===== src/rtl/four_func_core.sv =====
// four_func_core: operand entry FSM with 1-cycle add/sub and WIDTH-cycle shift-add multiply / restoring divide
module four_func_core #(
    parameter int WIDTH = 4
) (
    input  logic               clk,
    input  logic               reset,
    input  logic [WIDTH-1:0]   sw,
    input  logic [1:0]         op,
    input  logic               enter,
    input  logic               clear,
    output logic [2*WIDTH-1:0] result,
    output logic               busy,
    output logic               done,
    output logic               err
);
    localparam int CW = $clog2(WIDTH + 1);
    typedef enum logic [1:0] {S_A, S_B, S_EXEC, S_DONE} state_t;
    state_t state;
    logic enterQ, press, last, bBit, aBit, geq;
    logic [1:0] opr;
    logic [CW-1:0] count;
    logic [WIDTH-1:0] a, b, rem, quo, remNext, quoNext, bSh, aSh;
    logic [WIDTH:0] trial;
    logic [2*WIDTH-1:0] res, prod, prodNext, sum, diff;
    always_comb begin
        press    = enter & ~enterQ;
        last     = count == CW'(WIDTH - 1);
        bSh      = b >> count;
        aSh      = a << count;
        bBit     = bSh[0];
        aBit     = aSh[WIDTH-1];
        prodNext = prod + (bBit ? ({{WIDTH{1'b0}}, a} << count) : '0);
        trial    = {rem, aBit};
        geq      = trial >= {1'b0, b};
        remNext  = geq ? WIDTH'(trial - {1'b0, b}) : trial[WIDTH-1:0];
        quoNext  = WIDTH'({quo, geq});
        sum      = {{WIDTH{1'b0}}, a} + {{WIDTH{1'b0}}, b};
        diff     = a >= b ? {WIDTH'(0), a - b} : {WIDTH'(1), b - a};
        result   = state == S_A ? {WIDTH'(0), sw} : state == S_B ? {a, sw} : state == S_EXEC ? {a, b} : res;
        busy     = state == S_EXEC;
        done     = state == S_DONE;
    end
    always_ff @(posedge clk) begin
        if (reset) begin
            state  <= S_A;
            enterQ <= 1'b1;
            a      <= '0;
            b      <= '0;
            opr    <= '0;
            count  <= '0;
            res    <= '0;
            err    <= 1'b0;
            prod   <= '0;
            rem    <= '0;
            quo    <= '0;
        end else begin
            enterQ <= enter;
            if (clear) begin
                state <= S_A;
                a     <= '0;
                b     <= '0;
                res   <= '0;
                err   <= 1'b0;
                count <= '0;
            end else begin
                case (state)
                    S_A: if (press) begin
                        a     <= sw;
                        state <= S_B;
                    end
                    S_B: if (press) begin
                        b     <= sw;
                        opr   <= op;
                        count <= '0;
                        prod  <= '0;
                        rem   <= '0;
                        quo   <= '0;
                        state <= S_EXEC;
                    end
                    S_EXEC: if (!opr[1]) begin
                        res   <= opr[0] ? diff : sum;
                        err   <= 1'b0;
                        state <= S_DONE;
                    end else begin
                        count <= count + 1'b1;
                        prod  <= prodNext;
                        rem   <= remNext;
                        quo   <= quoNext;
                        if (last) begin
                            // divide by zero still iterates, then saturates the display
                            res   <= opr[0] ? (b == '0 ? '1 : {quoNext, remNext}) : prodNext;
                            err   <= opr[0] & (b == '0);
                            state <= S_DONE;
                        end
                    end
                    S_DONE: if (press) begin
                        a     <= '0;
                        b     <= '0;
                        err   <= 1'b0;
                        state <= S_A;
                    end
                    default: state <= S_A;
                endcase
            end
        end
    end
endmodule

===== config.mk =====
export PLATFORM = ihp-sg13g2
export DESIGN_NAME = four_func_core
export DESIGN_NICKNAME = d
export VERILOG_FILES = /design/src/rtl/four_func_core.sv
export SDC_FILE = /design/constraint.sdc
export NUM_CORES = 1
export LEC_CHECK = 0
export ABC_AREA = 1
export BUFFER_PORTS_ARGS = -buffer_cell sg13g2_buf_2
export CAP_MARGIN = 20
export CORE_MARGIN = 18
export CORE_UTILIZATION = 41
export CTS_CLUSTER_DIAMETER = 30
export DETAILED_ROUTE_END_ITERATION = 10
export GPL_ROUTABILITY_DRIVEN = 0
export SETUP_SLACK_MARGIN = 0.5
export SYNTH_ARGS = -nofsm -noshare
export SYNTH_HDL_FRONTEND = slang
export SYNTH_SLANG_ARGS = --single-unit

===== constraint.sdc =====
create_clock -name clk -period 3.85 [get_ports clk]
set_input_delay 0.5775 -clock clk [delete_from_list [all_inputs] [get_ports clk]]
set_output_delay 0.5775 -clock clk [all_outputs]
set_load 0.05 [all_outputs]

# Word level (Yosys, flattened, before mapping)
# Index checks and enable logic that the tools add are counted.
# classes
eq_ne	10
addsub	6
n_shift	3
order_cmp	2
mux	35
reduce_logical	15
bitwise	4
# op_table
operator	count
2-to-1 mux 8 bit	10
one-hot mux 4 bit (2 select lines)	3
2-to-1 mux 4 bit	4
one-hot mux 8 bit (2 select lines)	1
AND reduction 3 bit	5
one-hot mux 3 bit (2 select lines)	2
subtractor 4 bit	3
2-to-1 mux 2 bit	5
2-to-1 mux 5 bit	2
2-to-1 mux 3 bit	3
adder 8 bit	1
one-hot mux 2 bit (4 select lines)	1
AND reduction 4 bit	2
nonzero test 2 bit	4
<< shifter 4 x 3 -> 8 bit	1
inequality test 2 bit (second input constant)	3
adder 4 x 4 -> 5 bit	1
>= comparator 5 x 4 -> 1 bit	1
== test 2 bit (second input constant)	2
>= comparator 4 bit	1
zero test 4 bit	1
inequality test 2 x 1 -> 1 bit (second input constant)	2
<< shifter 4 x 3 -> 4 bit	1
>> shifter 4 x 3 -> 1 bit	1
other kinds (11)	15
# totals
elab_cells	86
regBits	40
out_inout_bits	11
input_bits	10

# Longest topological paths before layout
# Gate-level depths: netlist of run 1.
# depth
depth_word	7
ltp_mapped	21
depth_no_buf	21

# Least setup slack after synthesis of run 1
# No wires, ideal clock.
# synth_timing
kind	reg-to-output
start	reg state[1]
end	out result[4]
stages_incl_launch_ff	5
path_slack_ps	1830
required_time_ps	3273
n_path_buf	0
t_arrival_ps	1443
path_cell_list	dfrbpq_1 inv_1 nor2_1 nor2_1 o21ai_1
# synth_via
elab_chain_cells	4
word_cells_on_any_way	6
# synth_rtl
element	line	text
start: declaration	18	state_t state;
start signal: assignment	45	state <= S_A;
start signal: assignment	59	state <= S_A;
start signal: assignment	69	state <= S_B;
== test 2 bit	n/a	
named net busy	12	output logic busy,
2-to-1 mux 8 bit (3 in a row)	39	result = state == S_A ? {WIDTH'(0), sw} : state == S_B ? {a, sw} : state == S_EXEC ? {a, b} : res;
end: declaration	11	output logic [2*WIDTH-1:0] result,
# The timed path passes the listed nets, and every way through them passes these cells.

# Worst setup path in the final report of run 1
# layout_timing
start	reg state[1]
end	out result[4]
# layout_via
elab_chain_cells	4
word_cells_on_any_way	6
# layout_rtl
element	line
== test 2 bit	39
2-to-1 mux 8 bit (2 in a row)	39
2-to-1 mux 8 bit (*)	39
# Every way passes the cells marked *; elsewhere a longest branch is shown, timed or not.

==> summary.txt, run 1 <==
Floorplan
  • Die H: 146 µm
  • Rows: 28
  • Initial cell density of the core: 0.430
  • Top Ports: 21
  • Die W: 146 µm
  • Tap Count: 0
  • Die Area: 0.0214 mm²
  • Core ar.: 0.0116 mm²

Status
  • Status: finished, final reports clean

Hold path
  • Hold endpoint: res[5]
  • HP Class: register to register
  • Hold path startpoint: res[5]
  • Worst Hold Depth: 2

Timing
  • Max-fanout violation count: 0
  • Fmax achieved: 506 MHz
  • Max Slew Vio Count: 0
  • RSZ-0062 raised after global routing: no
  • Worst-Margin Slew: 0.370 ns
  • Hold Fails Final Rpt: 0
  • Setup violators final: 0
  • Crit path time final: 1.98 ns
  • Rel. slew slack: 0.852
  • Final worst-path cycle share: 0.513
  • Skew final: 0.00381 ns
  • Setup TNS: 0 ns

Critical path
  • R2R cell count: 16
  • Crit-path leading delay family: buffers and inverters
  • CP cell instances: inv_1, nor2_1, buf_1, nor2_1, o21ai_1, buf_2
  • Crit-path max FO: 7
  • Critical path buffers and inverters: 3
  • Worst path max stage delay: 0.22 ns
  • Data required, critical path: 3.27 ns
  • Crit path capture type: output pin
  • Most frequent CP cell: nor2_1
  • R2R setup slack: 1.91 ns
  • Startpoint Class: register
  • Reg-to-reg startpoint: count[0]
  • Critical path class: register to output pin
  • Reg2Reg Capture Point: res[7]
  • Crit path DAT: 1.40 ns
  • Slowest CP cell: dfrbpq_1

Clock tree
  • Number of H-tree levels: 3
  • Root Buffer: buf_4
  • Number of post-CTS setup repair buffers: 0
  • Skew-Pair Late Insertion Delay: 0.23 ns
  • Clock Tree Buf Depth: 2
  • Hold Buf Count CTS: 0
  • Sink Count: 40
  • CTS tree: built
  • Clk slew on worst S/H paths: 0.04 ns
  • # resized after CTS: 0
  • CTS Buf Count: 9

Synthesis
  • Ranking of synthesized cells by area: dfrbpq_1, nand2_1, a21oi_1
  • Top-area cell type share of the netlist area: 0.392
  • Yosys top cell by area: dfrbpq_1
  • Mapped cell area: 0.00500 mm²
  • Cells after synthesis: 390
  • Area share of xor/xnor cells in the synthesized design: 0.0523
  • Complex-gate fraction of the synthesized area: 0.201
  • Register area share after synthesis: 0.392
  • Multiplexer area fraction after synthesis: 0
  • Top flip-flop cell by instance count after synthesis: dfrbpq_1
  • Post-synthesis simple-gate area fraction: 0.277
  • Seq cells post-synth: 40
  • Mean post-synth cell area: 12.8 µm²
  • Largest family of logic cells by synthesized area: simple AND/OR/NAND/NOR gates
  • Unique masters post-synth: 28
  • Ys Warns: 1

Final layout
  • Final Core Density: 0.477
  • Most frequent cells in the layout: nand2_1, a21oi_1, o21ai_1
  • Antenna Diode Count: 0
  • Most common cell after layout, fill and taps aside: nand2_1
  • Synth-to-layout area growth: 11.1%
  • Share of cells above drive strength 1: 0.0974
  • Final Cell Area: 0.00555 mm²
  • Layout Nets: 474

Pwr
  • Reg power frac: 0.731
  • Leakage power: 0.392 µW
  • Logic gate share of total power: 0.038
  • Clock share of power: 0.231
  • Switch share: 0.148
  • Internal: 655 µW
  • Peak supply drop: 1930 µV
  • Switching power: 114 µW
  • Cell area power density: 139 mW/mm²

Global routing
  • Largest net degree at the start of global routing: 9
  • Gr ovfl total: 0
  • Total Routing Usage GR: 0.0654
  • Initial antenna violation count: 0
  • First-pass GRT wire length: 15.9 mm
  • Number of global-route vias before repair: 2630

Routing
  • Drt pass-1 iters: 4
  • Via count: 2710
  • 1st-iter DRT viols: 136
  • DRC viols: 0
  • Vias/cell: 5.87
  • WL per Instance: 21.5 µm
  • Final wirelength: 9.94 mm
  • Antenna violation net count after detailed routing: 0

Run
  • Max cap viols: 0

Placed design
  • I/O Buffers: 20
  • Instance area at placement: 0.00542 mm²
  • Dpl hpwl: 8.02 mm
[power groups by stage]
stage               clock network (µW)  registers, µW  logic (µW)
floorplan                            0            569        19.5
global placement                     0            570        28.4
detailed placement                   0            570        28.6
CTS                                184            563        28.7
global route                       201            562        32.9
finish                             178            563        29.3
[area by class of cell]
cell class / instances / area, µm²
fillers: 734 / 6080
multi-input cells: 296 / 2650
flip-flops and latches: 40 / 1960
repair buffers: 35 / 290
tie cells: 40 / 290
inverters: 42 / 230
clock buffers: 9 / 131
[worst max-delay path by stage]
| stage | cells past startpoint | end | start | slack (ns) |
|---|---|---|---|---|
| 3_5_place_dp | 10 | rem[0] | enter | 1.86 |
| 2_1_floorplan | 4 | result[4] | state[1] | 1.83 |
| 4_1_cts | 6 | result[4] | state[1] | 1.87 |
| 3_3_place_gp | 10 | rem[0] | enter | 1.84 |
| 5_1_grt | 12 | rem[0] | state[1] | 1.65 |
| 6_report | 6 | result[4] | state[1] | 1.87 |
[kinds of logic after synthesis]
| family | count (synthesis) |
|---|---|
| AOI/OAI and AO/OA | 107 |
| and+or+nand+nor | 171 |
| other | 1 |
| buffers and inverters | 53 |
| xor gates and xnor gates | 18 |
| DFF | 40 |
[per-layer routing]
metal | part of all wire | GRT usage | vias up | routed length, µm
Metal5 | 0.0048 | 0 | - | 48
Metal4 | 0.023 | 0.000433 | 2 | 233
Metal3 | 0.45 | 0.103 | 58 | 4450
Metal2 | 0.52 | 0.166 | 1238 | 5210
Metal1 | - | - | 1412 | -
[Yosys cell counts (all sizes together), types with 2 or more instances]
cell type,number
dfrbpq,40
nand2,92
a22oi,9
xnor2,11
and2,2
buf,11
nand3,18
inv,42
o21ai,42
a21oi,54
xor2,7
nor2,31
nor2b,9
nor3,2
nand2b,13
[worst reg2reg max path, stage by stage (launching register included)]
cell and delay, ns:
dfrbpq_1 0.22, buf_1 0.17, nand2_1 0.10, and2_1 0.10
o21ai_1 0.20, nand3_1 0.13, o21ai_1 0.17, xor2_1 0.20
nand2_2 0.08, nand2_2 0.04, nand2_2 0.05, nand2_2 0.04
nand2_2 0.05, nand3_1 0.06, nand3_1 0.11, nand2_2 0.05
a21oi_2 0.05
[metrics by stage]
step | power [µW] | hold WS (ns) | worst slack (ns) | std cells
floorplan | 589 | 0.284 | 1.83 | 429
global placement | 598 | 0.302 | 1.84 | 453
detailed placement | 598 | 0.310 | 1.86 | 453
CTS | 775 | 0.324 | 1.87 | 462
global route | 796 | 0.340 | 1.65 | 462
finish | 770 | 0.315 | 1.87 | 462
[flip-flops by register name (all words and copies together) (netlist names)]
name and cells:
count 3, state 2, opr 2, res 8
rem 4, enterQ 1, b 4, a 4
err 1, quo 3, prod 8
Power figures use the tool's default switching activity.
==> run 2: changes to the inputs <==
==> constraint.sdc (replaced) <==
create_clock -name clk -period 1.6 [get_ports clk]
set_input_delay 0.24 -clock clk [delete_from_list [all_inputs] [get_ports clk]]
set_output_delay 0.24 -clock clk [all_outputs]
set_load 0.05 [all_outputs]
==> run 2 against run 1 <==
Effect of this change: the run now ends with setup timing unresolved; non-clock buffer count increased by 110; worst setup slack got worse by 2.1 ns; sequential power increased by 140%; critical path depth increased by 10; final area increased by 27%; via count increased by 18%; sequential cell count unchanged; total power increased to 2.5 times the previous value; cell count increased by 25%; routed wire length increased by 23%; critical path type is now register to register; critical endpoint is now rem[0]; largest power group unchanged.
==> summary.txt, run 2 (synthesis results as in run 1) <==
Pwr
  • Peak supply drop: 5500 µV
  • Logic gate share of total power: 0.049
  • Reg power frac: 0.690
  • Final Total Pwr: 1960 µW
  • Leakage power: 0.329 µW
  • Switch share: 0.162
  • Internal: 1640 µW
  • Switching power: 318 µW
  • Clock share of power: 0.261
  • Cell area power density: 278 mW/mm²

Clock tree
  • Skew-Pair Late Insertion Delay: 0.24 ns
  • Hold Buf Count CTS: 0
  • Root Buffer: buf_4
  • Number of H-tree levels: 3
  • Sink Count: 40
  • CTS tree: built
  • Clk slew on worst S/H paths: 0.05 ns
  • Clock Tree Buf Depth: 2
  • CTS Buf Count: 9

Global routing
  • Initial antenna violation count: 0
  • Largest net degree at the start of global routing: 9
  • First-pass GRT wire length: 18.3 mm
  • Gr ovfl total: 0
  • Total Routing Usage GR: 0.0756
  • Number of global-route vias before repair: 3010

Timing
  • Worst-Margin Slew: 0.286 ns
  • Rel. slew slack: 0.886
  • Max Slew Vio Count: 0
  • Skew final: 0.0112 ns
  • Fmax achieved: 552 MHz
  • Hold Fails Final Rpt: 0
  • Final WS setup: -0.212 ns
  • Max-fanout violation count: 0
  • RSZ-0062 raised after global routing: yes
  • Setup TNS: -2.27 ns
  • Final worst-path cycle share: 1.13
  • Setup violators final: 18
  • Crit path time final: 1.81 ns

Run
  • Max cap viols: 0

Critical path
  • Startpoint Class: register
  • Crit-path max FO: 7
  • Crit path capture type: register
  • Crit path DAT: 1.92 ns
  • Worst path max stage delay: 0.22 ns
  • Data required, critical path: 1.71 ns
  • Critical path class: register to register
  • CP cell instances: buf_8, o21ai_1, nand2_1, nand3_1, nand2_1, nand2_1, o21ai_1, nand2_2, o21ai_1, o21ai_1, nand2_2, nand2_2, xnor2_1, buf_1, nand2_2, a21oi_2
  • Slowest CP cell: dfrbpq_2
  • R2R setup slack: -0.21 ns

Placed design
  • I/O Buffers: 20
  • Dpl hpwl: 8.87 mm
  • Pre-CTS WS: -0.0862 ns
  • Instance area at placement: 0.00589 mm²

Final layout
  • Biggest regs: prod: 8 flops, res: 8 flops
  • Share of cells above drive strength 1: 0.242
  • Synth-to-layout area growth: 41.0%
  • Final Core Density: 0.605
  • Most common cell after layout, fill and taps aside: buf_1
  • Antenna Diode Count: 0
  • Fillers: 637
  • Final Cell Area: 0.00704 mm²
  • Most frequent cells in the layout: buf_1, nand2_1, a21oi_1
  • Layout Nets: 584

Floorplan
  • Die W: 146 µm
  • Die H: 146 µm
  • Die Area: 0.0214 mm²
  • Initial cell density of the core: 0.430
  • Core ar.: 0.0116 mm²
  • Tap Count: 0
  • Top Ports: 21
  • Rows: 28

Status
  • Violated checks: setup timing
  • Status: finished, violations left

Hold path
  • HP Class: input port to register

Routing
  • 1st-iter DRT viols: 222
  • Drt pass-1 iters: 4
  • Vias/cell: 5.54
  • DRC viols: 0
  • Final wirelength: 12.2 mm
  • Via count: 3208
  • Antenna violation net count after detailed routing: 0
  • WL per Instance: 21.1 µm
run 2: changes by cell type in the layout (fill, tap and decap cells not counted), sizes merged:
cell	delta
buf	+117
run 2: worst paths after layout:
check        startpoint      end  cells past startpoint
min reg2reg      res[6]   res[6]                      2
min               reset  prod[3]                      2
max reg2reg    count[0]   rem[0]                     16
max            count[0]   rem[0]                     16
run 2: timing repair:
item / in CTS / in global routing
gates resized for setup: 49 / 47
pin swaps: 17 / 43
setup buffers: 32 / 29
endpoints found under the setup margin: 37 / 39
run 2: metrics by stage:
| stage | std cells | hold WS (ns) |
|---|---|---|
| final | 579 | 0.197 |
| after global routing | 579 | 0.179 |
| after CTS | 550 | 0.191 |
| after detailed placement | 502 | 0.302 |
| after global placement | 502 | 0.298 |
| after floorplan | 429 | 0.284 |
run 2: cell type report:
cell class	instances	area, µm²	share of cell area
inverter	42	278	0.0394
sequential	40	1970	0.279
timing repair buffer	145	1480	0.211
tie	40	290	0.0412
clock buffer	16	181	0.0258
multi-input combinational	296	2840	0.403
run 2: critical path: cells and delay by family (launching register included):
family,cells,cell delay [ns]
AND/OR/NAND/NOR,8,0.61
AO/OA/AOI/OAI,5,0.55
flip-flops,1,0.22
buffers and inverters,2,0.19
XOR/XNOR,1,0.12
run 2: layer usage:
metal | track usage | vias up | routed length (µm)
Metal1 | - | 1650 | -
Metal2 | 0.189 | 1434 | 6090
Metal3 | 0.121 | 122 | 5420
Metal4 | 0.000216 | 2 | 707
Metal5 | 0 | - | 26
run 2: power by group through the flow:
stage / clock, µW / sequential, µW / combinational (µW)
2_1_floorplan: 0 / 1370 / 47.8
3_3_place_gp: 0 / 1370 / 74.2
3_5_place_dp: 0 / 1370 / 74.9
4_1_cts: 521 / 1350 / 86.7
5_1_grt: 563 / 1350 / 105
6_report: 511 / 1350 / 96.5
==> run 3: changes to the inputs <==
--- a/config.mk
+++ b/config.mk
@@ -9,10 +9,11 @@
 export BUFFER_PORTS_ARGS = -buffer_cell sg13g2_buf_2
 export CAP_MARGIN = 20
 export CORE_MARGIN = 18
-export CORE_UTILIZATION = 41
+export CORE_UTILIZATION = 55
 export CTS_CLUSTER_DIAMETER = 30
 export DETAILED_ROUTE_END_ITERATION = 10
 export GPL_ROUTABILITY_DRIVEN = 0
+export PLACE_DENSITY = 0.78
 export SETUP_SLACK_MARGIN = 0.5
 export SYNTH_ARGS = -nofsm -noshare
 export SYNTH_HDL_FRONTEND = slang
==> run 3 against run 2 <==
Effect of this change: the flow still finishes with violations (setup timing); first-iteration DRC count is 51% higher; clock-buffer cell count down 1; sequential power is essentially flat; critical path depth rose by 2; worst setup slack worse by 0.075 ns; maximum frequency down 4.0%; cell count down 0.52%; register-to-register slack worse by 0.08 ns; worst hold slack worse by 0.017 ns; sequential cell count is the same; non-clock buffer count decreased by 2.
==> summary.txt, run 3 (synthesis results as in run 1) <==
Status
  • Status: finished, violations left
  • Violated checks: setup timing

Critical path
  • Crit path depth: 18
  • Crit path capture type: register
  • Startpoint Class: register
  • Critical path class: register to register
  • Reg2Reg Capture Point: res[0]
  • Worst path max stage delay: 0.20 ns
  • R2R cell count: 18
  • Crit-path max FO: 5
  • Data required, critical path: 1.70 ns
  • Critical path buffers and inverters: 4
  • Slowest CP cell: dfrbpq_2
  • Crit path DAT: 1.99 ns
  • Crit-path leading delay family: compound AO/OA/AOI/OAI gates
  • Reg-to-reg startpoint: count[0]
  • Most frequent CP cell: o21ai_1
  • Critical path origin: count[0]
  • R2R setup slack: -0.29 ns
  • CP cell instances: buf_8, buf_2, o21ai_1, nand2_1, nand3_1, buf_4, nand2_2, nand2_2, o21ai_1, nand2_1, o21ai_1, o21ai_1, nand2_2, buf_2, nand2_2, xnor2_1, o21ai_1, a21oi_1

Global routing
  • Gr ovfl total: 0
  • Initial antenna violation count: 0
  • Number of global-route vias before repair: 3128
  • First-pass GRT wire length: 19.1 mm
  • Total Routing Usage GR: 0.0984
  • Largest net degree at the start of global routing: 9

Clock tree
  • Number of H-tree levels: 3
  • Sink Count: 40
  • Hold Buf Count CTS: 0
  • Root Buffer: buf_4
  • CTS tree: built
  • CTS Buf Count: 9
  • Skew-Pair Late Insertion Delay: 0.23 ns
  • Clk slew on worst S/H paths: 0.05 ns
  • Clock Tree Buf Depth: 2

Timing
  • Setup violators final: 19
  • Final worst-path cycle share: 1.18
  • Rel. slew slack: 0.897
  • Final WS setup: -0.288 ns
  • Crit path time final: 1.89 ns
  • Hold WS: 0.180 ns
  • Max-fanout violation count: 0
  • Max Slew Vio Count: 0
  • Hold Fails Final Rpt: 0
  • Fmax achieved: 530 MHz
  • RSZ-0062 raised after global routing: yes
  • Setup TNS: -3.54 ns
  • Skew final: 0.00679 ns
  • Worst-Margin Slew: 0.258 ns

Run
  • Max cap viols: 0

Routing
  • DRC viols: 0
  • Final wirelength: 13.3 mm
  • WL per Instance: 23.1 µm
  • Routed wl Metal4: 1.30 mm
  • Drt pass-1 iters: 5
  • Via count: 3461
  • Routed wl Metal3: 5.28 mm
  • 1st-iter DRT viols: 336
  • WL Metal2: 6.68 mm
  • Vias/cell: 6.01
  • Antenna violation net count after detailed routing: 0

Final layout
  • Fillers: 347
  • Final Core Density: 0.814
  • Most common cell after layout, fill and taps aside: buf_1
  • Area of the multi-input gates: 0.00282 mm²
  • Antenna Diode Count: 0
  • Synth-to-layout area growth: 40.5%
  • Reg area: 0.00197 mm²
  • Biggest regs: prod: 8 flops, res: 8 flops
  • Share of cells above drive strength 1: 0.215
  • Final cell count without fillers: 576
  • Layout Nets: 582
  • Most frequent cells in the layout: buf_1, nand2_1, a21oi_1

Placed design
  • Placed Cells: 505
  • Dpl hpwl: 8.73 mm
  • I/O Buffers: 20

Pwr
  • Peak supply drop: 4490 µV
  • Cell area power density: 277 mW/mm²
  • Final Total Pwr: 1950 µW
  • Leakage power: 0.152 µW

Floorplan
  • Top Ports: 21
  • Rows: 24
  • Die W: 131 µm
  • Tap Count: 0
  • Die H: 131 µm
  • Initial cell density of the core: 0.580
  • Core ar.: 0.00862 mm²
  • Die Area: 0.0172 mm²

Hold path
  • Hold path startpoint: reset
  • Worst Hold Depth: 2
  • HP Class: input port to register
  • Hold endpoint: prod[7]
-- run 3: cell types whose count changed in the layout (fill, tap and decap cells not counted) --
cell and delta:
buf_2 -8, inv_1 +4, buf_1 +3, inv_2 -3, nand2_1 +3, nand2_2 -3, a21oi_1 +2, a21oi_2 -2
buf_16 +1, buf_8 +1, inv_8 -1, nor2_1 +1, nor2_2 -1
-- run 3: routing by layer --
layer	share of wire	GRT usage	vias up
Metal2	0.50	0.262	1559
Metal5	0.0048	0	-
Metal4	0.098	0.00410	12
Metal1	-	-	1641
Metal3	0.40	0.143	249
-- run 3: worst register-to-register path, stage by stage (launching register included) --
cell	delay (ns)
dfrbpq_2	0.20
buf_8	0.08
buf_2	0.08
o21ai_1	0.14
nand2_1	0.08
nand3_1	0.05
buf_4	0.10
nand2_2	0.06
nand2_2	0.04
o21ai_1	0.08
nand2_1	0.07
o21ai_1	0.10
o21ai_1	0.14
nand2_2	0.09
buf_2	0.10
nand2_2	0.03
xnor2_1	0.12
o21ai_1	0.10
a21oi_1	0.09
-- run 3: layout make-up --
cell class / count / share of cell area
Clock buffer: 15 / 0.0248
Timing Repair Buffer: 143 / 0.215
Multi-Input combinational cell: 296 / 0.401
Inverter: 42 / 0.0370
Sequential cell: 40 / 0.281
Tie cell: 40 / 0.0414
-- run 3: worst max-delay path by stage --
stage | to
global route | res[0]
CTS | rem[2]
global placement | res[0]
finish | res[0]
floorplan | res[7]
detailed placement | res[0]
-- run 3: what timing repair did --
item,4_1_cts,5_1_grt
resized for setup,54,36
pin swaps,24,28
setup buffers,35,21
setup endpoints to repair,37,38
endpoints found under the hold margin,0,0
-- run 3: power by group --
group	switching [µW]	internal [µW]
logic	63.5	33.8
registers	1.92	1350
clock network	248	248
total	314	1630
-- run 3: per-stage QoR --
stage	cell area [µm²]	setup WS [ns]
after floorplan	5360	0.0417
after global placement	5880	-0.179
after detailed placement	5880	-0.265
after CTS	6610	-0.124
after global routing	7020	-0.451
final	7020	-0.288
